This design was run with modified .lib files in place of the original ASAP7 PDK's. Gate delays, capacitances and power were changed (see the excerpt below), so these are not the results of the original ASAP7. The PDK's .lef, .gds and wire RC files are unchanged.

$ cat src/rtl/mem_access_unit.sv
// Load/store unit between the pipeline and a busy-wait data memory.
// Lane-positions store data, extracts and extends load data, flags misaligned
// or illegal accesses, and stalls the pipeline while memory is busy.
module mem_access_unit (
  input  logic        CLK,
  input  logic        RESET,
  input  logic [31:0] ALU_RESULT,
  input  logic [31:0] STORE_DATA,
  input  logic        MEM_READ,
  input  logic        MEM_WRITE,
  input  logic [2:0]  FUNC3,
  output logic [31:0] DMEM_ADDR,
  output logic [31:0] DMEM_WRITEDATA,
  output logic [3:0]  DMEM_BYTEEN,
  output logic        DMEM_READ,
  output logic        DMEM_WRITE,
  input  logic [31:0] DMEM_READDATA,
  input  logic        DMEM_BUSYWAIT,
  output logic [31:0] LOAD_DATA,
  output logic        BUSYWAIT,
  output logic        ACCESS_FAULT
);

  typedef enum logic [1:0] {StIdle, StAccess, StDone} state_e;

  state_e      state_q, state_d;
  logic [31:0] addr_q, wdata_q, load_q;
  logic [3:0]  byteen_q;
  logic [2:0]  func3_q;
  logic        write_q;

  logic        req, illegal_f3, misalign, fault, valid;
  logic [3:0]  be_new;
  logic [31:0] wd_new, load_ext;
  logic [7:0]  byte_sel;
  logic [15:0] half_sel;
  logic        finish;

  // Fault detection and request qualification; only evaluated while idle.
  always_comb begin
    req        = MEM_READ | MEM_WRITE;
    illegal_f3 = (FUNC3 == 3'b011) | (FUNC3 == 3'b110) | (FUNC3 == 3'b111);
    case (FUNC3[1:0])
      2'b01:   misalign = ALU_RESULT[0];
      2'b10:   misalign = |ALU_RESULT[1:0];
      default: misalign = 1'b0;
    endcase
    fault = (state_q == StIdle) & req & (illegal_f3 | misalign | (MEM_WRITE & FUNC3[2]));
    valid = (state_q == StIdle) & req & ~fault;
  end

  // Store lane placement from the incoming request.
  always_comb begin
    be_new = 4'b1111;
    wd_new = STORE_DATA;
    case (FUNC3[1:0])
      2'b00: begin
        be_new = 4'b0001 << ALU_RESULT[1:0];
        wd_new = {4{STORE_DATA[7:0]}};
      end
      2'b01: begin
        be_new = ALU_RESULT[1] ? 4'b1100 : 4'b0011;
        wd_new = {2{STORE_DATA[15:0]}};
      end
      default: ;
    endcase
  end

  // Load lane extraction and extension from the registered access.
  always_comb begin
    case (addr_q[1:0])
      2'b00:   byte_sel = DMEM_READDATA[7:0];
      2'b01:   byte_sel = DMEM_READDATA[15:8];
      2'b10:   byte_sel = DMEM_READDATA[23:16];
      default: byte_sel = DMEM_READDATA[31:24];
    endcase
    half_sel = addr_q[1] ? DMEM_READDATA[31:16] : DMEM_READDATA[15:0];
    case (func3_q)
      3'b000:  load_ext = {{24{byte_sel[7]}}, byte_sel};
      3'b001:  load_ext = {{16{half_sel[15]}}, half_sel};
      3'b100:  load_ext = {24'h0, byte_sel};
      3'b101:  load_ext = {16'h0, half_sel};
      default: load_ext = DMEM_READDATA;
    endcase
  end

  // State register.
  always_ff @(posedge CLK or negedge RESET) begin
    if (!RESET) state_q <= StIdle;
    else        state_q <= state_d;
  end

  // Next-state logic; at least one ACCESS cycle before memory ready is honoured.
  always_comb begin
    finish  = (state_q == StAccess) & ~DMEM_BUSYWAIT;
    state_d = state_q;
    case (state_q)
      StIdle:   if (valid) state_d = StAccess;
      StAccess: if (finish) state_d = StDone;
      default:  state_d = StIdle;
    endcase
  end

  // Access registers captured on acceptance; load result captured on completion.
  always_ff @(posedge CLK or negedge RESET) begin
    if (!RESET) begin
      addr_q   <= 32'h0;
      wdata_q  <= 32'h0;
      byteen_q <= 4'h0;
      func3_q  <= 3'h0;
      write_q  <= 1'b0;
      load_q   <= 32'h0;
    end else begin
      if (valid) begin
        addr_q   <= ALU_RESULT;
        wdata_q  <= wd_new;
        byteen_q <= MEM_WRITE ? be_new : 4'h0;
        func3_q  <= FUNC3;
        write_q  <= MEM_WRITE;
      end
      if (finish && !write_q) load_q <= load_ext;
    end
  end

  // Outputs; strobes derive from state so reset drops them immediately.
  always_comb begin
    DMEM_ADDR      = {addr_q[31:2], 2'b00};
    DMEM_WRITEDATA = wdata_q;
    DMEM_READ      = (state_q == StAccess) & ~write_q;
    DMEM_WRITE     = (state_q == StAccess) & write_q;
    DMEM_BYTEEN    = DMEM_WRITE ? byteen_q : 4'h0;
    BUSYWAIT       = valid | (state_q == StAccess);
    ACCESS_FAULT   = fault;
    LOAD_DATA      = load_q;
  end

endmodule
$ cat config.mk
export PLATFORM = asap7
export DESIGN_NAME = mem_access_unit
export DESIGN_NICKNAME = d
export VERILOG_FILES = /design/src/rtl/mem_access_unit.sv
export SDC_FILE = /design/constraint.sdc
export NUM_CORES = 1
export LEC_CHECK = 0
export BUFFER_PORTS_ARGS = -buffer_cell BUFx2_ASAP7_75t_R
export CORE_MARGIN = 1
export CORE_UTILIZATION = 55
export CORNER = TC
export DETAILED_ROUTE_END_ITERATION = 7
export PLACE_DENSITY = 0.84
export SYNTH_ARGS = -nofsm -noshare
export SYNTH_HDL_FRONTEND = slang
export SYNTH_SLANG_ARGS = --single-unit
export TC_NLDM_LIB_FILES = /design/modified/asap7sc7p5t_AO_RVT_TT_nldm_211120.lib /design/modified/asap7sc7p5t_INVBUF_RVT_TT_nldm_220122.lib /design/modified/asap7sc7p5t_OA_RVT_TT_nldm_211120.lib /design/modified/asap7sc7p5t_SIMPLE_RVT_TT_nldm_211120.lib /design/modified/asap7sc7p5t_SEQ_RVT_TT_nldm_220123.lib
$ cat constraint.sdc
# times in ps, capacitances in fF
create_clock -name CLK -period 598 [get_ports CLK]
set_input_delay 59.8 -clock CLK [delete_from_list [all_inputs] [get_ports CLK]]
set_output_delay 59.8 -clock CLK [all_outputs]
set_load 3 [all_outputs]
$ cat asap7_excerpts/config.mk
# Some lines of asap7/config.mk
# The design's config.mk overrides what is set with ?=.
export DONT_USE_CELLS          = *x1p*_ASAP7* *xp*_ASAP7*
export DONT_USE_CELLS          += SDF* ICG*
export IO_PLACER_H             ?= M4
export IO_PLACER_V             ?= M5
export MIN_ROUTING_LAYER       ?= M2
export MIN_CLK_ROUTING_LAYER   ?= M4
export MAX_ROUTING_LAYER       ?= M7
$ cat asap7_excerpts/tech.lef
# Some lines of asap7/lef/asap7_tech_1x_201209.lef
LAYER M2
  TYPE ROUTING ;
  DIRECTION HORIZONTAL ;
  WIDTH 0.018 ;
  PITCH 0.045 0.036 ;
END M2
LAYER M3
  TYPE ROUTING ;
  DIRECTION VERTICAL ;
  PITCH 0.036 ;
  WIDTH 0.018 ;
END M3
LAYER M4
  TYPE ROUTING ;
  DIRECTION HORIZONTAL ;
  PITCH 0.048 ;
  WIDTH 0.024 ;
END M4
LAYER M5
  TYPE ROUTING ;
  DIRECTION VERTICAL ;
  PITCH 0.048 ;
  WIDTH 0.024 ;
END M5
LAYER M6
  TYPE ROUTING ;
  DIRECTION HORIZONTAL ;
  PITCH 0.064 ;
  WIDTH 0.032 ;
END M6
LAYER M7
  TYPE ROUTING ;
  DIRECTION VERTICAL ;
  PITCH 0.064 ;
  WIDTH 0.032 ;
  TYPE ROUTING ;
  DIRECTION VERTICAL ;
END M7
# Some lines of asap7/lef/asap7sc7p5t_28_R_1x_220121a.lef
SITE asap7sc7p5t
  CLASS CORE ;
  SIZE 0.054 BY 0.270 ;
END asap7sc7p5t
$ cat asap7_excerpts/setRC.tcl
# Some lines of asap7/setRC.tcl
# kohm/um and fF/um, for estimates until the routed wires are extracted.
set_layer_rc -layer M2 -resistance 4.62311E-02 -capacitance 1.84542E-01
set_layer_rc -layer M3 -resistance 3.63251E-02 -capacitance 1.53955E-01
set_layer_rc -layer M4 -resistance 2.03083E-02 -capacitance 1.89434E-01
set_layer_rc -layer M5 -resistance 1.93005E-02 -capacitance 1.71593E-01
set_layer_rc -layer M6 -resistance 1.18619E-02 -capacitance 1.76146E-01
set_layer_rc -layer M7 -resistance 1.25311E-02 -capacitance 1.47030E-01
set_wire_rc -signal -resistance 3.23151E-02 -capacitance 1.73323E-01
set_wire_rc -clock -resistance 5.13971E-02 -capacitance 1.44549E-01
$ cat asap7_excerpts/modified/cells.lib
/* modified .lib (not the original values) */
/* An excerpt, not the whole library; the values are the modified ones that the flow read. Cells:
   for some kinds of gate, the type with the most total area after synthesis of run 1. It also
   covers part of the worst setup path after layout of run 1. Delay tables are given for some arcs
   of that path, cut to the rows and columns near its slews and loads. The other tables are samples,
   cut to their first index points. Units and nominal conditions, the same in each file, are given
   once. Everything else is left out. */
/* /design/modified/asap7sc7p5t_AO_RVT_TT_nldm_211120.lib (modified) */
library (asap7sc7p5t_AO_RVT_TT_nldm_211120) {
  delay_model : table_lookup;
  capacitive_load_unit (1,ff);
  leakage_power_unit : "1pW";
  time_unit : "1ps";
  voltage_unit : "1V";
  input_threshold_pct_fall : 50;
  input_threshold_pct_rise : 50;
  nom_voltage : 0.7;
  output_threshold_pct_fall : 50;
  output_threshold_pct_rise : 50;
  slew_lower_threshold_pct_fall : 10;
  slew_lower_threshold_pct_rise : 10;
  slew_upper_threshold_pct_fall : 90;
  slew_upper_threshold_pct_rise : 90;
  lu_table_template (delay_template_7x7_x1) {
    variable_1 : input_net_transition;
    variable_2 : total_output_net_capacitance;
  }
  cell (AO21x1_ASAP7_75t_R) {
    area : 0.08748;
    leakage_power () {
      value : 152.88;
    }
    pin (Y) {
      direction : output;
      function : "(A1 * A2) + (B)";
      max_capacitance : 46.08;
    }
    pin (A1) {
      direction : input;
      capacitance : 0.478181;
      rise_capacitance : 0.478181;
      fall_capacitance : 0.470832;
    }
    pin (A2) {
      direction : input;
      capacitance : 0.490217;
      rise_capacitance : 0.490217;
      fall_capacitance : 0.489865;
    }
    pin (B) {
      direction : input;
      capacitance : 0.490834;
      rise_capacitance : 0.485479;
      fall_capacitance : 0.490834;
    }
  }
  cell (AO21x2_ASAP7_75t_R) {
    area : 0.10206;
    pin (Y) {
      direction : output;
      function : "(A1 * A2) + (B)";
      max_capacitance : 92.16;
      timing () {
        related_pin : "A1";
        timing_sense : positive_unate;
        timing_type : combinational;
        cell_rise (delay_template_7x7_x1) {
          index_1 ("20, 40, 80");
          index_2 ("1.44, 2.88");
          values ( \
            "21.5287, 24.8366", \
            "25.0061, 28.401", \
            "30.1951, 33.6699" \
          );
        }
      }
    }
    pin (A1) {
      direction : input;
      capacitance : 0.478452;
      rise_capacitance : 0.478452;
      fall_capacitance : 0.471939;
    }
    pin (A2) {
      direction : input;
      capacitance : 0.491748;
      rise_capacitance : 0.491748;
      fall_capacitance : 0.491402;
    }
    pin (B) {
      direction : input;
      capacitance : 0.492304;
      rise_capacitance : 0.486077;
      fall_capacitance : 0.492304;
    }
  }
}
/* /design/modified/asap7sc7p5t_INVBUF_RVT_TT_nldm_220122.lib (modified) */
library (asap7sc7p5t_INVBUF_RVT_TT_nldm_211120) {
  lu_table_template (delay_template_7x7_x1) {
    variable_1 : input_net_transition;
    variable_2 : total_output_net_capacitance;
  }
  cell (BUFx2_ASAP7_75t_R) {
    area : 0.0729;
    leakage_power () {
      value : 286.495;
    }
    pin (Y) {
      direction : output;
      function : "A";
      max_capacitance : 92.16;
    }
    pin (A) {
      direction : input;
      capacitance : 0.448794;
      rise_capacitance : 0.448794;
      fall_capacitance : 0.448753;
    }
  }
  cell (BUFx3_ASAP7_75t_R) {
    area : 0.08748;
    pin (Y) {
      direction : output;
      function : "A";
      max_capacitance : 92.16;
      timing () {
        related_pin : "A";
        timing_sense : positive_unate;
        timing_type : combinational;
        cell_rise (delay_template_7x7_x1) {
          index_1 ("40, 80, 160");
          index_2 ("11.52, 23.04");
          values ( \
            "41.0326, 56.6903", \
            "48.412, 64.0988", \
            "58.4324, 74.0654" \
          );
        }
      }
    }
    pin (A) {
      direction : input;
      capacitance : 0.528856;
      rise_capacitance : 0.528856;
      fall_capacitance : 0.528835;
    }
  }
  cell (INVx1_ASAP7_75t_R) {
    area : 0.04374;
    leakage_power () {
      value : 56.2747;
    }
    pin (Y) {
      direction : output;
      function : "!A";
      max_capacitance : 46.08;
    }
    pin (A) {
      direction : input;
      capacitance : 0.557935;
      rise_capacitance : 0.557935;
      fall_capacitance : 0.557682;
    }
  }
  cell (INVx4_ASAP7_75t_R) {
    area : 0.08748;
    pin (Y) {
      direction : output;
      function : "!A";
      max_capacitance : 184.32;
      timing () {
        related_pin : "A";
        timing_sense : negative_unate;
        timing_type : combinational;
        cell_rise (delay_template_7x7_x1) {
          index_1 ("80, 160, 320");
          index_2 ("5.76, 11.52");
          values ( \
            "40.9767, 57.3534", \
            "55.7922, 78.5864", \
            "75.9879, 106.985" \
          );
        }
      }
    }
    pin (A) {
      direction : input;
      capacitance : 2.10281;
      rise_capacitance : 2.10249;
      fall_capacitance : 2.10281;
    }
  }
}
/* /design/modified/asap7sc7p5t_OA_RVT_TT_nldm_211120.lib (modified) */
library (asap7sc7p5t_OA_RVT_TT_nldm_211120) {
  lu_table_template (delay_template_7x7_x1) {
    variable_1 : input_net_transition;
    variable_2 : total_output_net_capacitance;
  }
  power_lut_template (power_template_7x7_x1) {
    variable_1 : input_transition_time;
    variable_2 : total_output_net_capacitance;
  }
  cell (OA21x2_ASAP7_75t_R) {
    area : 0.10206;
    leakage_power () {
      value : 293.406;
    }
    pin (Y) {
      direction : output;
      function : "(A1 * B) + (A2 * B)";
      max_capacitance : 92.16;
      internal_power () {
        related_pin : "B";
        when : "(!A1 * A2)";
        rise_power (power_template_7x7_x1) {
          index_1 ("5, 10");
          index_2 ("1.44, 2.88");
          values ( \
            "0.228271, 0.239302", \
            "0.223404, 0.234103" \
          );
        }
      }
    }
    pin (A1) {
      direction : input;
      capacitance : 0.693355;
      rise_capacitance : 0.683931;
      fall_capacitance : 0.693355;
    }
    pin (A2) {
      direction : input;
      capacitance : 0.731114;
      rise_capacitance : 0.729905;
      fall_capacitance : 0.731114;
    }
    pin (B) {
      direction : input;
      capacitance : 0.715817;
      rise_capacitance : 0.715817;
      fall_capacitance : 0.706389;
    }
  }
  cell (OA31x2_ASAP7_75t_R) {
    area : 0.2187;
    pin (Y) {
      direction : output;
      function : "(A1 * B1) + (A2 * B1) + (A3 * B1)";
      max_capacitance : 92.16;
      timing () {
        related_pin : "A1";
        timing_sense : positive_unate;
        timing_type : combinational;
        cell_rise (delay_template_7x7_x1) {
          index_1 ("20, 40, 80, 160");
          index_2 ("1.44, 2.88, 5.76");
          values ( \
            "29.3122, 32.9625, 39.1113", \
            "35.257, 38.8919, 44.9828", \
            "44.4616, 48.1548, 54.3933", \
            "57.3769, 61.3124, 67.6492" \
          );
        }
      }
    }
    pin (A1) {
      direction : input;
      capacitance : 1.1022;
      rise_capacitance : 1.08195;
      fall_capacitance : 1.1022;
    }
    pin (A2) {
      direction : input;
      capacitance : 1.1079;
      rise_capacitance : 1.08968;
      fall_capacitance : 1.1079;
    }
    pin (A3) {
      direction : input;
      capacitance : 1.32955;
      rise_capacitance : 1.32955;
      fall_capacitance : 1.32771;
    }
    pin (B1) {
      direction : input;
      capacitance : 0.62725;
      rise_capacitance : 0.62725;
      fall_capacitance : 0.617561;
    }
  }
}
/* /design/modified/asap7sc7p5t_SIMPLE_RVT_TT_nldm_211120.lib (modified) */
library (asap7sc7p5t_SIMPLE_RVT_TT_nldm_211120) {
  lu_table_template (delay_template_7x7_x1) {
    variable_1 : input_net_transition;
    variable_2 : total_output_net_capacitance;
  }
  power_lut_template (power_template_7x7_x1) {
    variable_1 : input_transition_time;
    variable_2 : total_output_net_capacitance;
  }
  cell (AND2x2_ASAP7_75t_R) {
    area : 0.08748;
    leakage_power () {
      value : 157.275;
    }
    pin (Y) {
      direction : output;
      function : "(A * B)";
      max_capacitance : 92.16;
      timing () {
        related_pin : "A";
        timing_sense : positive_unate;
        timing_type : combinational;
        cell_rise (delay_template_7x7_x1) {
          index_1 ("5, 10, 20");
          index_2 ("1.44, 2.88, 5.76");
          values ( \
            "25.3119, 29.9793, 38.0887", \
            "26.8897, 31.5431, 39.6836", \
            "29.8968, 34.5422, 42.662" \
          );
        }
      }
    }
    pin (A) {
      direction : input;
      capacitance : 0.497826;
      rise_capacitance : 0.497826;
      fall_capacitance : 0.484206;
    }
    pin (B) {
      direction : input;
      capacitance : 0.542112;
      rise_capacitance : 0.541806;
      fall_capacitance : 0.542112;
    }
  }
  cell (NAND2x1_ASAP7_75t_R) {
    area : 0.08748;
    leakage_power () {
      value : 126.817;
    }
    pin (Y) {
      direction : output;
      function : "(!A) + (!B)";
      max_capacitance : 46.08;
      timing () {
        related_pin : "A";
        timing_sense : negative_unate;
        timing_type : combinational;
        cell_rise (delay_template_7x7_x1) {
          index_1 ("5, 10, 20");
          index_2 ("0.72, 1.44, 2.88");
          values ( \
            "8.61299, 11.0733, 15.8719", \
            "10.0368, 12.5778, 17.3604", \
            "13.0731, 15.5662, 20.4081" \
          );
        }
      }
      internal_power () {
        related_pin : "B";
        rise_power (power_template_7x7_x1) {
          index_1 ("5, 10, 20");
          index_2 ("0.72, 1.44");
          values ( \
            "0.273392, 0.284267", \
            "0.262636, 0.271157", \
            "0.251997, 0.25848" \
          );
        }
      }
    }
    pin (A) {
      direction : input;
      capacitance : 1.0793;
      rise_capacitance : 1.0793;
      fall_capacitance : 1.03983;
    }
    pin (B) {
      direction : input;
      capacitance : 1.07946;
      rise_capacitance : 1.07784;
      fall_capacitance : 1.07946;
    }
  }
  cell (NOR2x1_ASAP7_75t_R) {
    area : 0.08748;
    leakage_power () {
      value : 124.735;
    }
    pin (Y) {
      direction : output;
      function : "(!A * !B)";
      max_capacitance : 46.08;
      timing () {
        related_pin : "A";
        timing_sense : negative_unate;
        timing_type : combinational;
        cell_rise (delay_template_7x7_x1) {
          index_1 ("5, 10");
          index_2 ("0.72, 1.44, 2.88");
          values ( \
            "13.1995, 17.1897, 25.0504", \
            "15.338, 19.3596, 27.2612" \
          );
        }
      }
    }
    pin (A) {
      direction : input;
      capacitance : 0.971319;
      rise_capacitance : 0.934831;
      fall_capacitance : 0.971319;
    }
    pin (B) {
      direction : input;
      capacitance : 0.986665;
      rise_capacitance : 0.986665;
      fall_capacitance : 0.984269;
    }
  }
  cell (OR3x1_ASAP7_75t_R) {
    area : 0.08748;
    leakage_power () {
      value : 118.544;
    }
    pin (Y) {
      direction : output;
      function : "(A) + (B) + (C)";
      max_capacitance : 46.08;
      timing () {
        related_pin : "A";
        timing_sense : positive_unate;
        timing_type : combinational;
        cell_rise (delay_template_7x7_x1) {
          index_1 ("5, 10, 20");
          index_2 ("0.72, 1.44, 2.88");
          values ( \
            "11.1759, 13.7466, 18.6318", \
            "12.5835, 15.1493, 20.0422", \
            "14.9985, 17.5705, 22.4688" \
          );
        }
      }
    }
    pin (A) {
      direction : input;
      capacitance : 0.502783;
      rise_capacitance : 0.502783;
      fall_capacitance : 0.501;
    }
    pin (B) {
      direction : input;
      capacitance : 0.470103;
      rise_capacitance : 0.460482;
      fall_capacitance : 0.470103;
    }
    pin (C) {
      direction : input;
      capacitance : 0.470346;
      rise_capacitance : 0.459827;
      fall_capacitance : 0.470346;
    }
  }
  cell (TIEHIx1_ASAP7_75t_R) {
    area : 0.04374;
    leakage_power () {
      value : 1.35909;
    }
    pin (H) {
      direction : output;
      function : "1";
    }
  }
}
/* /design/modified/asap7sc7p5t_SEQ_RVT_TT_nldm_220123.lib (modified) */
library (asap7sc7p5t_SEQ_RVT_TT_nldm_220123) {
  lu_table_template (delay_template_7x7) {
    variable_1 : input_net_transition;
    variable_2 : total_output_net_capacitance;
  }
  power_lut_template (passive_power_template_7x1) {
    variable_1 : input_transition_time;
  }
  cell (DFFASRHQNx1_ASAP7_75t_R) {
    area : 0.37908;
    leakage_power () {
      value : 464.574;
    }
    pin (QN) {
      direction : output;
      function : "IQN";
      max_capacitance : 46.08;
      timing () {
        related_pin : "CLK";
        timing_sense : non_unate;
        timing_type : rising_edge;
        cell_fall (delay_template_7x7) {
          index_1 ("20, 40");
          index_2 ("11.52, 23.04");
          values ( \
            "108.433, 147.594", \
            "114.176, 153.308" \
          );
        }
      }
    }
    pin (CLK) {
      direction : input;
      capacitance : 0.532334;
      rise_capacitance : 0.532334;
      fall_capacitance : 0.53026;
      internal_power () {
        when : "(!D * !RESETN * !SETN * !QN)";
        rise_power (passive_power_template_7x1) {
          index_1 ("5, 10");
          values ( \
            "0.325757, 0.322212" \
          );
        }
      }
    }
    pin (D) {
      direction : input;
      capacitance : 0.645931;
      rise_capacitance : 0.645931;
      fall_capacitance : 0.642568;
    }
    pin (RESETN) {
      direction : input;
      capacitance : 0.850758;
      rise_capacitance : 0.850758;
      fall_capacitance : 0.847923;
    }
    pin (SETN) {
      direction : input;
      capacitance : 1.24137;
      rise_capacitance : 1.23883;
      fall_capacitance : 1.24137;
    }
    ff (IQN,IQNN) {
      clear : "!SETN";
      clocked_on : "CLK";
      next_state : "!D";
      preset : "!RESETN";
    }
  }
}
The following results are with the modified .lib, not the original.
== Word-level counts from Yosys, hierarchy flattened ==
Cells that the tools add are included.

* Equality and inequality tests: 13
* Reductions and logical operators: 8
* Bitwise logic cells: 16
* Shift operators: 1
* Mux-type cells: 12

{| class="wikitable"
|+ Operators with widths
! operator !! count
|-
| case mux 32 bit (4 select lines) || 1
|-
| case mux 32 bit (2 select lines) || 1
|-
| case mux 8 bit (3 select lines) || 1
|-
| 2-to-1 mux 16 bit || 1
|-
| == test 3 bit, second input constant || 4
|-
| 2-to-1 mux 4 bit || 3
|-
| case mux 4 bit (2 select lines) || 1
|-
| AND 1 bit || 7
|-
| == test 2 x 1 -> 1 bit, second input constant || 3
|-
| logical NOT 2 bit || 3
|-
| OR 1 bit || 6
|-
| == test 2 bit, second input constant || 2
|-
| 2-to-1 mux 2 bit || 2
|-
| != test 2 bit, second input constant || 2
|-
| case mux 2 bit (2 select lines) || 1
|-
| << shifter 1 x 2 -> 4 bit, first input constant || 1
|-
| == test 3 x 1 -> 1 bit, second input constant || 1
|-
| == test 3 x 2 -> 1 bit, second input constant || 1
|-
| logical NOT 3 bit || 1
|-
| NOT 1 bit || 3
|-
| case mux 1 bit (2 select lines) || 1
|-
| AND reduction 2 bit || 1
|-
| OR reduction 2 bit || 1
|-
| logical AND 1 bit || 1
|-
| logical NOT 1 bit || 1
|}

* Register bits after elaboration: 106
* Input bits: 104
* Logic and storage cells: 57

== Depth between registers and ports, before layout ==
Gate-level depths: netlist of run 1.

* Depth after elaboration: 10
* Depth in mapped cells: 7
* Mapped depth without buffers: 4

== Least setup slack after synthesis of run 1 ==
Ideal clock, no wire load.

* Path kind: input to output
* From: in FUNC3[2]
* To: out BUSYWAIT
* Slack: 321.0 ps
* Cell stages on the path: 5
* Arrival time: 217.2 ps
* Cell sequence: OR4x1 > AO221x1 > BUFx2 > BUFx2 > NAND2x1

* Cells in the longest elaborated chain, start to end: 9

{| class="wikitable"
|+ RTL lines
! element !! line !! RTL
|-
| start, declared || 11 || <nowiki>input logic [2:0] FUNC3,</nowiki>
|-
| == test 3 x 2 -> 1 bit or == test 3 bit (tied branches) || 42 || <nowiki>illegal_f3 = (FUNC3 == 3'b011) | (FUNC3 == 3'b110) | (FUNC3 == 3'b111);</nowiki>
|-
| OR 1 bit (2 in a row) || 42 ||
|-
| OR 1 bit || 48 || <nowiki>fault = (state_q == StIdle) & req & (illegal_f3 | misalign | (MEM_WRITE & FUNC3[2]));</nowiki>
|-
| OR 1 bit (*) || 48 ||
|-
| AND 1 bit (*) || 48 ||
|-
| NOT 1 bit (*) || 49 || <nowiki>valid = (state_q == StIdle) & req & ~fault;</nowiki>
|-
| AND 1 bit (*) || 49 ||
|-
| OR 1 bit (*) || 132 || <nowiki>BUSYWAIT = valid | (state_q == StAccess);</nowiki>
|-
| end, declared || 20 || <nowiki>output logic BUSYWAIT,</nowiki>
|}

Mark *: on every way between the ends. The rest lies on a longest branch, timed or not.

== Worst setup path in the final report of run 1 ==
* From: reg addr_q[1]
* To: reg load_q[20] (netlist: LOAD_DATA[20])

* Cells in the longest elaborated chain, start to end: 3

{| class="wikitable"
|+ RTL lines
! element !! line !! RTL
|-
| start, declared || 27 || <nowiki>logic [31:0] addr_q, wdata_q, load_q;</nowiki>
|-
| start signal, assigned || 107 || <nowiki>addr_q <= 32'h0;</nowiki>
|-
| start signal, assigned || 115 || <nowiki>addr_q <= ALU_RESULT;</nowiki>
|-
| == test 2 bit, or another cell as far along || 71 || <nowiki>case (addr_q[1:0])</nowiki>
|-
| case mux 8 bit (3 select lines) || 71 ||
|-
| case mux 32 bit (4 select lines) (*) || 78 || <nowiki>case (func3_q)</nowiki>
|-
| end signal, assigned || 121 || <nowiki>if (finish && !write_q) load_q <= load_ext;</nowiki>
|-
| end, declared || 27 ||
|}

Marks and branches as above.
A chain may end at the register's enable or synchronous reset.

== Use of the excerpt's cells after synthesis of run 1 ==
{| class="wikitable"
|+ Cells by type
! library cell !! count !! total area (µm²)
|-
| DFFASRHQNx1 || 106 || 40.182
|-
| OA21x2 || 86 || 8.777
|-
| NAND2x1 || 87 || 7.611
|-
| BUFx2 || 68 || 4.957
|-
| INVx1 || 110 || 4.811
|-
| AO21x1 || 53 || 4.636
|-
| OA31x2 || 21 || 4.593
|-
| AND2x2 || 36 || 3.149
|-
| BUFx3 || 13 || 1.137
|-
| OR3x1 || 12 || 1.050
|-
| NOR2x1 || 11 || 0.962
|-
| AO21x2 || 1 || 0.102
|-
| INVx4 || 1 || 0.087
|-
| TIEHIx1 || 1 || 0.044
|-
| types not in the excerpt (20) || 80 || 9.900
|-
| total || 686 || 92.000
|}

== Cell delays on the worst setup path of the routed design of run 1 ==
Loads are pin plus wire capacitance. Wire resistance can move a delay away from a plain table lookup.

* Path kind: register to register
* Clock arrival at the launching flip-flop: 67.7 ps

{| class="wikitable"
|+ Arc by arc
! library cell !! timing arc !! transitions !! wire delay to the input (ps) !! input slew (ps) !! load capacitance (fF) !! arc delay (ps) !! output arrival (ps)
|-
| DFFASRHQNx1 || CLK -> QN || rise -> fall || 0.0 || 33.3 || 13.28 || 117.4 || 185.0
|-
| INVx4 || A -> Y || fall -> rise || 1.6 || 110.2 || 10.95 || 62.7 || 249.3
|-
| AO21x2 || A1 -> Y || rise -> rise || 0.3 || 79.0 || 2.14 || 31.7 || 281.3
|-
| AO22x1 || A1 -> Y || rise -> rise || 0.1 || 14.9 || 14.65 || 71.6 || 353.0
|-
| BUFx3 || A -> Y || rise -> rise || 0.6 || 127.6 || 14.55 || 57.8 || 411.3
|-
| OA31x2 || A1 -> Y || rise -> rise || 1.9 || 51.6 || 0.82 || 36.3 || 449.6
|}

* Arrival time: 449.7 ps
* Required time: 650.5 ps
* Slack: 200.8 ps

The following results are with the modified .lib, not the original.
==> results.md, run 1 <==
- Outcome: finished, final reports clean
- Area share of the leading cell type in the synthesized netlist: 43.68%
- Cell-by-cell trace of the critical path: INVx4 -> AO21x2 -> AO22x1 -> BUFx3 -> OA31x2
- Post-Place Setup Slack: 205.3 ps
- Share of layout cells above drive strength 1: 41.97%
- Drt wl/cell: 1.882 um
- Routed wire length: 1970 um
- Net count, final: 1053
- Largest area contributor in the netlist: DFFASRHQNx1
- Worst hold-check path type: in2async
- Net Switching: 0.0004025 W
- Post-synthesis average cell area: 0.1341 um2
- Setup repair after global routing missed its margin: no
- Antenna violation net count after detailed routing: 0
- Period utilisation layout: 66.42%
- Share of total power in the clock network: 10.2%
- Drt drc: 0
- Power density over cell area: 10180 nW/um2
- Via/cell ratio: 6.606
- Accumulated negative setup slack: 0 ps
- Final RePlAce weighted congestion: 0.5846
- Area contributors post-synth: DFFASRHQNx1 (44%), OA21x2 (9.5%), NAND2x1 (8.3%)
- Root buf cell: BUFx4
- Worst Path Arrival: 450 ps
- Clock transition at the register clock pins on the worst setup and hold paths after CTS: 33 ps
- Instance count of the mapped netlist: 686
- Unique cell type count in the Yosys netlist: 34
- Setup violation total in the final timing report: 0
- Global-route wire length before repair: 3020 um
- CTS tree: built
- Post-CTS sizing: 0
- Clock Tree Buf Depth: 2
- I/O pins: 208
- Final-report max-slew violation count: 0
- Worst setup EP type: flop
- Number of clock buffers inserted by TritonCTS: 9
- Top achievable clock speed: 2.518 GHz
- Critical-path cell with the highest stage delay: DFFASRHQNx1
- Required time at the worst-slack endpoint: 651 ps
- Fin crit period: 397.2 ps
- Initial DRC count: 220
- Post-synthesis instance area: 92.00 um2
- Clock latency at the later pin of the worst-skew pair: 69 ps
- Standard-cell rows: 47
- Static power due to leakage: 117.2 nW
- Number of antenna cells inserted: 0
- Initial core utilization: 56.17%
- Die Outline Area: 223.0 um2
- WHS: 2.991 ps
- Critical path peak fanout: 17
- Part of the power in registers: 41.1%
- Relative max-transition margin: 27.98%
- Via count of the first global-routing pass: 6227
- Number of vias in the routed layout: 6916
- Count of maximum capacitance violations: 0
- Overflow after GRT: 0
- Final critical-path setup slack: 200.8 ps
- Half-perimeter wire length after placement: 1514 um
- Clock tree sinks: 106
- Worst stage delay on the critical path: 117 ps
- First-pass iteration count of the detailed router: 4
- Count of buffers inserted at the top-level ports: 205
- Sequential cell area fraction in the yosys report: 43.68%
- Maximum number of pins on one net before global-route repair: 57
- Deepest level of the CTS H-tree: 3
- Category of the critical setup timing path: reg2reg
- Peak supply drop: 2.428 mV
- Total count of hold-check failures in the final report: 0
- Switching Share: 35.47%
- Final design utilization: 68.03%
- Area used by sequential logic in the layout: 40.18 um2
- Part of the total power dissipated in combinational logic: 48.7%
- Worst Max-Slew Pin Slew: 230.5 ps
- Setup Skew: 5.096 ps
- Area of the core: 163.8 um2
- Die Span X: 14.93 um
- Internal Power: 0.0007320 W
- Post-layout power: 0.001135 W
- Height of the die: 14.93 um
- Count of yosys warnings during synthesis: 1
- Worst setup SP type: flop
- Area used by multi-input combinational logic: 39.77 um2
- Signed area change from the synthesized netlist to the final layout: 21.11%
- Synthesized flop and latch total: 106
- All-Layer GR Usage: 10.46%
- Filler cell count: 872
[stage by stage]
stage,instance area [um2],std cells
global route,111.4,1047
finish,111.4,1047
detailed placement,108.3,1013
CTS,110.0,1028
floorplan,96.64,792
global placement,108.3,1013
[area by class of cell]
class,instances,share of cell area (%)
clock buffers,9,0.8244
tie cells,108,4.240
clock inverters,6,0.7459
repair buffers,232,15.45
multi-input cells,379,35.70
inverters,113,4.515
flip-flops and latches,106,36.06
well taps,94,2.460
[what timing repair did]
| action | CTS | global route |
|---|---|---|
| setup buffers | 0 | 0 |
| setup endpoints to repair | 0 | 0 |
| hold buffers | 0 | 19 |
| hold endpoints to repair | 0 | 19 |
[flip-flops by register name (all words and copies together), names as in the netlist]
| register | count |
|---|---|
| func3_q | 3 |
| state_q | 2 |
| addr_q | 32 |
| LOAD_DATA | 32 |
| DMEM_WRITEDATA | 32 |
| byteen_q | 4 |
| write_q | 1 |
[cells in the mapped netlist]
| master | n |
|---|---|
| INVx1 | 110 |
| DFFASRHQNx1 | 106 |
| NAND2x1 | 87 |
| OA21x2 | 86 |
| BUFx2 | 68 |
| AO21x1 | 53 |
| AND2x2 | 36 |
| OA31x2 | 21 |
| AO32x1 | 14 |
| BUFx3 | 13 |
| OR3x1 | 12 |
| NOR2x1 | 11 |
| AND3x1 | 9 |
| AO22x1 | 9 |
| AND4x1 | 8 |
| AO221x1 | 7 |
| AOI221x1 | 6 |
| OAI21x1 | 6 |
| BUFx6f | 4 |
| OR4x1 | 4 |
| OA211x2 | 2 |
| OR2x2 | 2 |
| AND2x4 | 1 |
| AND5x1 | 1 |
| AO21x2 | 1 |
| AOI211x1 | 1 |
| AOI22x1 | 1 |
| BUFx12f | 1 |
| INVx2 | 1 |
| INVx3 | 1 |
| INVx4 | 1 |
| OR5x1 | 1 |
| TIEHIx1 | 1 |
| TIELOx1 | 1 |
[cell families (layout without fill, tap and decap cells)]
family,after synthesis,count (layout),synth area share (%)
and+or+nand+nor,172,172,16.67
buffers and inverters,199,360,13.01
other,2,108,0.09509
AOI/OAI and AO/OA,207,207,26.55
DFF,106,106,43.68
[worst paths after layout]
kind	start	endpoint	slack, ps	cells past startpoint
max	addr_q[1]$_DFFE_PN0P_	LOAD_DATA[20]$_DFFE_PN0P_	201	5
min	RESET	LOAD_DATA[20]$_DFFE_PN0P_	3	1
max reg2reg	addr_q[1]$_DFFE_PN0P_	LOAD_DATA[20]$_DFFE_PN0P_	201	5
min reg2reg	addr_q[4]$_DFFE_PN0P_	addr_q[4]$_DFFE_PN0P_	66	2
max in group asynchronous	RESET	DMEM_WRITEDATA[9]$_DFFE_PN0P_	469	2
min in group CLK	ALU_RESULT[24]	addr_q[24]$_DFFE_PN0P_	5	2
[worst max-delay path, delay by kind of cell, from the launching register on]
kind / cells / cell delay (ps)
AO/OA/AOI/OAI: 3 / 140
buffers and inverters: 2 / 121
flip-flops: 1 / 117
[placed cells by master, fill, tap and decap left out, types with 12 or more instances in the layout]
cell type | netlist | layout
OA31x2 | 21 | 21
NAND2x1 | 87 | 87
AO32x1 | 14 | 14
INVx1 | 110 | 110
AO21x1 | 53 | 53
OA21x2 | 86 | 86
DFFASRHQNx1 | 106 | 106
OR3x1 | 12 | 12
BUFx2 | 68 | 223
TIEHIx1 | 1 | 106
AND2x2 | 36 | 36
[power groups by stage]
stage | Sequential, W | Clock (W) | Combinational (W)
floorplan | 0.000456 | 0 | 0.000466
global placement | 0.000473 | 0 | 0.000547
detailed placement | 0.000473 | 0 | 0.000552
CTS | 0.000465 | 0.000118 | 0.000552
global route | 0.000471 | 0.000124 | 0.000575
finish | 0.000466 | 0.000116 | 0.000553
[per-layer routing]
layer | GRT usage, % | vias up | routed length, um
M1 | - | 2623 | -
M2 | 23.22 | 3614 | 660
M3 | 19.26 | 546 | 927
M7 | 0 | - | 0
M4 | 4.265 | 129 | 261
M5 | 5.113 | 2 | 120
M6 | 0 | 2 | 0
(Power assumes the default switching activity.)
==> run 2, diff against run 1 <==
--- a/config.mk
+++ b/config.mk
@@ -7,10 +7,10 @@
 export LEC_CHECK = 0
 export BUFFER_PORTS_ARGS = -buffer_cell BUFx2_ASAP7_75t_R
 export CORE_MARGIN = 1
-export CORE_UTILIZATION = 55
+export CORE_UTILIZATION = 54
 export CORNER = TC
 export DETAILED_ROUTE_END_ITERATION = 7
-export PLACE_DENSITY = 0.84
+export PLACE_DENSITY = 0.83
 export SYNTH_ARGS = -nofsm -noshare
 export SYNTH_HDL_FRONTEND = slang
 export SYNTH_SLANG_ARGS = --single-unit
==> constraint.sdc (replaced) <==
# times in ps, capacitances in fF
create_clock -name CLK -period 389 [get_ports CLK]
set_input_delay 38.9 -clock CLK [delete_from_list [all_inputs] [get_ports CLK]]
set_output_delay 38.9 -clock CLK [all_outputs]
set_load 3 [all_outputs]
The following results are with the modified .lib, not the original.
==> run 2 against run 1 <==
  * Final cell count up 6.6%
  * Count of clock-buffer cells in the layout up 1
  * Non-clock buffer count up 66
  * Clock skew up 1.4 ps
  * Largest cell class unchanged
  * Via count up 5.0%
  * Largest power group unchanged
==> results.md, run 2 (synthesized netlist as in run 1, its figures left out) <==
- Outcome: finished, final reports clean
- Worst hold-check path type: in2async
- Drt wl/cell: 1.870 um (-0.61%)
- Accumulated negative setup slack: 0 ps (unchanged)
- Maximum number of pins on one net before global-route repair: 40 (-30%)
- Post-route cell area: 116.3 um2 (+4.4%)
- Worst Max-Slew Pin Slew: 119.4 ps (-111.1 ps)
- Area used by sequential logic in the layout: 40.18 um2 (unchanged)
- Layout Cells excl Fill: 1116 (+6.6%)
- Worst Path Arrival: 289 ps (-160 ps)
- Signed area change from the synthesized netlist to the final layout: 26.40%
- Routed wire length: 2087 um (+5.9%)
- Static power due to leakage: 128.5 nW (+9.7%)
- Via count of the first global-routing pass: 6696 (+7.5%)
- Share of layout cells above drive strength 1: 45.78% (+3.8 points)
- Clock latency at the later pin of the worst-skew pair: 69 ps (about the same)
- Antenna violation net count after detailed routing: 0 (unchanged)
- Most frequent standard cell in the layout excluding fill and tap cells: BUFx2
- Period utilisation layout: 84.40%
- Count of maximum capacitance violations: 0 (unchanged)
- Clock Tree Buf Depth: 2 (unchanged)
- I/O pins: 208 (unchanged)
- Setup repair after global routing missed its margin: no
- Root buf cell: BUFx4
- Initial core utilization: 54.55% (-1.6 points)
- Required time at the worst-slack endpoint: 350 ps (-300 ps)
- Critical path peak fanout: 14 (-3)
- Setup Fix Bufs, Post-CTS: 0 (unchanged)
- Filler cell count: 884 (+1.4%)
- All-Layer GR Usage: 10.94% (+0.49 points)
- Half-perimeter wire length after placement: 1526 um (+0.79%)
- Setup violation total in the final timing report: 0 (unchanged)
- Number of antenna cells inserted: 0 (unchanged)
- Via/cell ratio: 6.504 (-1.5%)
- Die Outline Area: 226.6 um2 (+1.6%)
- Fin crit period: 328.3 ps
- Standard-cell rows: 48 (+2.1%)
- Total count of hold-check failures in the final report: 0 (unchanged)
- Placed cell areas: 109.5 um2 (+1.1%)
- Net count, final: 1119 (+6.3%)
- Die Span X: 15.05 um (+0.80%)
- Final-report max-slew violation count: 0 (unchanged)
- Power density over cell area: 15170 nW/um2 (+49%)
- Count of buffers inserted at the top-level ports: 205 (unchanged)
- Initial DRC count: 249 (+13%)
- First-pass iteration count of the detailed router: 4 (unchanged)
- Worst setup EP type: primary output
- Top achievable clock speed: 3.046 GHz
- Overflow after GRT: 0 (unchanged)
- Drt drc: 0 (unchanged)
- Category of the critical setup timing path: reg2out
- Area used by multi-input combinational logic: 39.77 um2 (unchanged)
- Worst setup SP type: flop
- Final RePlAce weighted congestion: 0.5899 (+0.91%)
- Global-route wire length before repair: 3225 um (+6.8%)
- Height of the die: 15.05 um (+0.80%)
- Placed cell count: 1027 (+1.4%)
- WHS: 3.648 ps (+0.6568 ps)
- Clock transition at the register clock pins on the worst setup and hold paths after CTS: 35 ps (about the same)
- Area of the core: 168.7 um2 (+3.0%)
- Relative max-transition margin: 62.69% (+35 points)
- Number of clock buffers inserted by TritonCTS: 9 (unchanged)
- Top library cells by usage in the layout, fill and taps aside: BUFx2 (277), INVx1 (110), DFFASRHQNx1 (106), TIEHIx1 (106), NAND2x1 (87)
- Deepest level of the CTS H-tree: 3 (unchanged)
- Number of vias in the routed layout: 7259 (+5.0%)
- Peak supply drop: 3.728 mV (+54%)
- Setup Skew: 6.541 ps (+1.445 ps)
- Clock tree sinks: 106 (unchanged)
- CTS tree: built
## run 2: routing by layer
metal	wire, um	part of all wire, %	GRT usage, %	up-vias
M6	0	0	0	0
M3	1005	48	21.29	554
M1	-	-	-	2756
M7	0	0	0	-
M4	266	13	3.706	134
M2	693	33	24.23	3815
M5	122	5.8	4.728	0
## run 2: path summary, 6_finish.rpt
path | start | to | slack (ps) | cells after the start
max | state_q[1]$_DFFE_PN0P_ | ACCESS_FAULT | 61 | 3
min in group CLK | ALU_RESULT[19] | addr_q[19]$_DFFE_PN0P_ | 5 | 3
min reg2reg | addr_q[5]$_DFFE_PN0P_ | addr_q[5]$_DFFE_PN0P_ | 66 | 2
min | RESET | LOAD_DATA[11]$_DFFE_PN0P_ | 4 | 3
max in group asynchronous | RESET | DMEM_WRITEDATA[11]$_DFFE_PN0P_ | 293 | 4
max reg2reg | state_q[1]$_DFFE_PN0P_ | LOAD_DATA[10]$_DFFE_PN0P_ | 70 | 5
## run 2: cell type report
cell class	instances	area share, %
multi-input cells	379	34.20
inverters	113	4.325
tie cells	108	4.062
flip-flops and latches	106	34.55
clock inverters	6	0.4137
repair buffers	298	19.14
clock buffers	10	0.8902
well taps	96	2.407
## run 2: what timing repair did
item | CTS | global route
hold buffers | 50 | 23
gates resized for setup | 0 | 0
hold endpoints to repair | 78 | 23
## run 2: where the power goes
part | switching [W] | internal (W)
clock | 0.000116 | 0.0000610
sequential | 0.0000956 | 0.000607
combinational | 0.000410 | 0.000474
## run 2: metrics by stage
step / worst slack (ps) / utilization, % / power (W)
6_report: 60.68 / 68.95 / 0.001764
3_5_place_dp: 81.96 / 64.89 / 0.001584
2_1_floorplan: 124.5 / - / 0.001418
4_1_cts: 58.59 / 67.95 / 0.001761
3_3_place_gp: 85.87 / 64.89 / 0.001577
5_1_grt: 48.11 / 68.95 / 0.001816
## run 2: critical path: stages, from the launching register on
cell and delay [ps]:
DFFASRHQNx1 94, OA211x2 68, AND3x1 32, BUFx2 25
==> run 3, diff against run 2 <==
--- a/config.mk
+++ b/config.mk
@@ -5,9 +5,10 @@
 export SDC_FILE = /design/constraint.sdc
 export NUM_CORES = 1
 export LEC_CHECK = 0
+export ABC_AREA = 1
 export BUFFER_PORTS_ARGS = -buffer_cell BUFx2_ASAP7_75t_R
 export CORE_MARGIN = 1
-export CORE_UTILIZATION = 54
+export CORE_UTILIZATION = 55
 export CORNER = TC
 export DETAILED_ROUTE_END_ITERATION = 7
 export PLACE_DENSITY = 0.83
==> constraint.sdc (replaced) <==
# times in ps, capacitances in fF
create_clock -name CLK -period 310 [get_ports CLK]
set_input_delay 31 -clock CLK [delete_from_list [all_inputs] [get_ports CLK]]
set_output_delay 31 -clock CLK [all_outputs]
set_load 3 [all_outputs]
The following results are with the modified .lib, not the original.
==> run 3 against run 2 <==
  * Wire length up 15%
  * Sequential share of layout area decreased by 4.3 points
  * Synthesized area grew 10%
  * Power is 31% higher
  * First-iteration DRC count decreased by 62%
  * Non-clock buffer count rose by 88
  * Clock power up 34%
  * Design area grew 14%
  * Register-to-register slack got worse by 48 ps
  * Sequential power is 13% higher
  * Final cell count rose by 19%
  * Largest cell class is now multi-input combinational cells
  * Largest power group unchanged
  * Highest routed layer unchanged
==> results.md, run 3 <==
- Outcome: finished, final reports clean
- Clock latency at the later pin of the worst-skew pair: 70 ps (about the same)
- Sequential cell area fraction in the yosys report: 39.67% (-4.0 points)
- CTS tree: built
- Half-perimeter wire length after placement: 1708 um (+12%)
- Period utilisation layout: 96.01%
- Cell-by-cell trace of the critical path: NAND2x1 -> AO21x2 -> BUFx12f -> AOI21x1 -> BUFx2
- Power density over cell area: 17310 nW/um2 (+14%)
- Worst Max-Slew Pin Slew: 142.5 ps (+23.09 ps)
- Most common cell in the netlist: NAND2x1
- Clock tree sinks: 106 (unchanged)
- Maximum number of pins on one net before global-route repair: 38 (-5.0%)
- Count of maximum capacitance violations: 0 (unchanged)
- Standard-cell rows: 49 (+2.1%)
- Reg-to-reg endpoint: LOAD_DATA[1]$_DFFE_PN0P_
- Net count, final: 1332 (+19%)
- Most frequent standard cell in the layout excluding fill and tap cells: BUFx2
- WHS: 2.952 ps (-0.6960 ps)
- Worst hold-check path type: in2reg
- Worst Reg-to-Reg Cells: 7 (+2)
- Number of vias in the routed layout: 8229 (+13%)
- Required time at the worst-slack endpoint: 279 ps (-71 ps)
- Layout Cells excl Fill: 1331 (+19%)
- Top library cells by usage in the layout, fill and taps aside: BUFx2 (347), NAND2x1 (202), INVx1 (146)
- Fin crit period: 297.6 ps
- I/O pins: 208 (unchanged)
- Category of the critical setup timing path: reg2out
- Clock Tree Buf Depth: 2 (unchanged)
- Depth of the worst hold-timing path: 5
- Signed area change from the synthesized netlist to the final layout: 31.25%
- Top achievable clock speed: 3.360 GHz
- M3 WL: 1205 um (+20%)
- M4 Routed Length: 314 um (+18%)
- Placed cell count: 1168 (+14%)
- Drt wl/cell: 1.799 um (-3.8%)
- Share of layout cells above drive strength 1: 36.50% (-9.3 points)
- Area contributors post-synth: DFFASRHQNx1 (40%), NAND2x1 (17%), OAI21x1 (11%)
- Via count of the first global-routing pass: 7679 (+15%)
- Worst R2R Setup Slack: 21 ps (-48 ps)
- Min-delay src: DMEM_READDATA[14]
- Unique cell type count in the Yosys netlist: 28 (-18%)
- Critical-path cell with the highest stage delay: DFFASRHQNx1
- Fraction of registers with async set or reset after synthesis: 100.0% (unchanged)
- All-Layer GR Usage: 12.13% (+1.2 points)
- Most used flip-flop cell after synthesis: DFFASRHQNx1
- Worst setup EP type: primary output
- Count of buffer and inverter cells on the critical path: 2 (+1)
- Number of antenna cells inserted: 0 (unchanged)
- Number of clock buffers inserted by TritonCTS: 9 (unchanged)
- Most numerous cell types in the synthesized netlist: NAND2x1 (202), INVx1 (147), DFFASRHQNx1 (106), OAI21x1 (97), BUFx2 (57)
- Count of buffers inserted at the top-level ports: 205 (unchanged)
- Global-route wire length before repair: 3796 um (+18%)
- Initial core utilization: 56.71% (+2.2 points)
- Worst stage delay on the critical path: 82 ps (-12 ps)
- First-pass iteration count of the detailed router: 4 (unchanged)
- Worst setup SP type: flop
- Largest area contributor in the netlist: DFFASRHQNx1
- Die Span X: 15.57 um (+3.4%)
- Area of the core: 178.6 um2 (+5.9%)
- Root buf cell: BUFx4
- Reg2reg start: state_q[0]$_DFFE_PN0P_
- Routed wire length: 2395 um (+15%)
- M2 Routed Length: 776 um (+12%)
- Initial DRC count: 94 (-62%)
- Instance count of the mapped netlist: 802 (+17%)
- Critical path peak fanout: 19 (+5)
- Top cell family by delay on the critical path: flip-flops
- Final-report max-slew violation count: 0 (unchanged)
- Die Outline Area: 242.4 um2 (+7.0%)
- Post-synthesis average cell area: 0.1263 um2 (-5.8%)
- Static power due to leakage: 150.6 nW (+17%)
- Post-synthesis instance area: 101.3 um2 (+10%)
- Count of yosys warnings during synthesis: 1 (unchanged)
- Final RePlAce weighted congestion: 0.5740 (-2.7%)
- Synthesized flop and latch total: 106 (unchanged)
- Relative max-transition margin: 55.47% (-7.2 points)
- Worst Path Arrival: 267 ps (-23 ps)
- Deepest level of the CTS H-tree: 3 (unchanged)
- Area share of the leading cell type in the synthesized netlist: 39.67% (-4.0 points)
- Overflow after GRT: 0 (unchanged)
- Total count of hold-check failures in the final report: 0 (unchanged)
- Drt drc: 0 (unchanged)
- Via/cell ratio: 6.183 (-4.9%)
- Setup Skew: 6.287 ps (-0.2532 ps)
- Clock transition at the register clock pins on the worst setup and hold paths after CTS: 36 ps (+2 ps)
- Peak supply drop: 4.996 mV (+34%)
- Setup violation total in the final timing report: 0 (unchanged)
- Worst hold endpoint: LOAD_DATA[6]$_DFFE_PN0P_
- Antenna violation net count after detailed routing: 0 (unchanged)
- Height of the die: 15.57 um (+3.4%)
run 3: changes by cell type in the layout (fill, tap and decap cells not counted), moves of 31 or more:
cell / change
AO21x1: -31
BUFx2: +70
INVx1: +36
OA21x2: -64
NAND2x1: +115
OAI21x1: +91
AOI21x1: +46
run 3: power by group:
| part | switching [W] | internal (W) | total (W) |
|---|---|---|---|
| clock | 0.000160 | 0.0000771 | 0.000237 |
| sequential | 0.0000617 | 0.000731 | 0.000793 |
| combinational | 0.000740 | 0.000532 | 0.00127 |
run 3: layer usage:
metal / global-route usage, % / vias to the layer above / share of wire, %
M1: - / 3164 / -
M2: 26.43 / 4287 / 32
M3: 25.02 / 655 / 50
M4: 3.977 / 123 / 13
M5: 3.779 / 0 / 4.1
M6: 0 / 0 / 0
M7: 0 / - / 0
run 3: cell families (layout without fill, tap and decap cells):
family	after synthesis	in the layout	share of synthesized area [%]
DFF	106	106	39.67
AOI/OAI and AO/OA	210	210	23.91
and+or+nand+nor	257	257	22.47
other	2	108	0.08637
buffers and inverters	226	551	13.70
xor gates and xnor gates	1	1	0.1583
run 3: layout make-up:
type,instances,area [um2]
clock buffer,9,0.9185
clock inverter,7,0.9769
fill,870,45.66
inverter,149,6.590
multi-input combinational,468,47.17
sequential,106,40.18
tap,98,2.858
tie,108,4.724
timing repair buffer,386,29.52
run 3: what timing repair did:
item | in CTS | in global routing
hold buffers | 138 | 5
endpoints found under the hold margin | 110 | 5
pin swaps | 0 | 1
setup buffers | 1 | 3
setup endpoints to repair | 5 | 8
resized for setup | 1 | 3
run 3: how the worst max path moves through the flow:
stage,startpoint,endpoint,slack (ps),cells after the start
after floorplan,func3_q[0]$_DFFE_PN0P_,LOAD_DATA[3]$_DFFE_PN0P_,32,7
after global placement,addr_q[1]$_DFFE_PN0P_,LOAD_DATA[29]$_DFFE_PN0P_,26,5
after detailed placement,addr_q[1]$_DFFE_PN0P_,LOAD_DATA[25]$_DFFE_PN0P_,19,5
after CTS,state_q[0]$_DFFE_PN0P_,ACCESS_FAULT,2,5
after global routing,state_q[0]$_DFFE_PN0P_,ACCESS_FAULT,-0.5,5
final,state_q[0]$_DFFE_PN0P_,ACCESS_FAULT,12,5
run 3: stage by stage:
stage / power (W) / area (um2) / setup slack, ps / setup TNS (ps) / utilization [%]
final: 0.002302 / 132.9 / 12.38 / 0 / 74.43
after floorplan: 0.001784 / 105.9 / 31.80 / 0 / -
after global placement: 0.002016 / 120.1 / 25.89 / 0 / 67.22
after CTS: 0.002290 / 132.1 / 2.250 / 0 / 73.98
after global routing: 0.002379 / 132.9 / -0.5027 / -0.5027 / 74.43
after detailed placement: 0.002028 / 120.1 / 19.20 / 0 / 67.22
run 3: worst register-to-register path, delay by kind of cell, from the launching register on:
family | cells | stage delay, ps
AO/OA/AOI/OAI | 1 | 15
AND/OR/NAND/NOR | 3 | 77
buffers and inverters | 3 | 96
flip-flops | 1 | 84
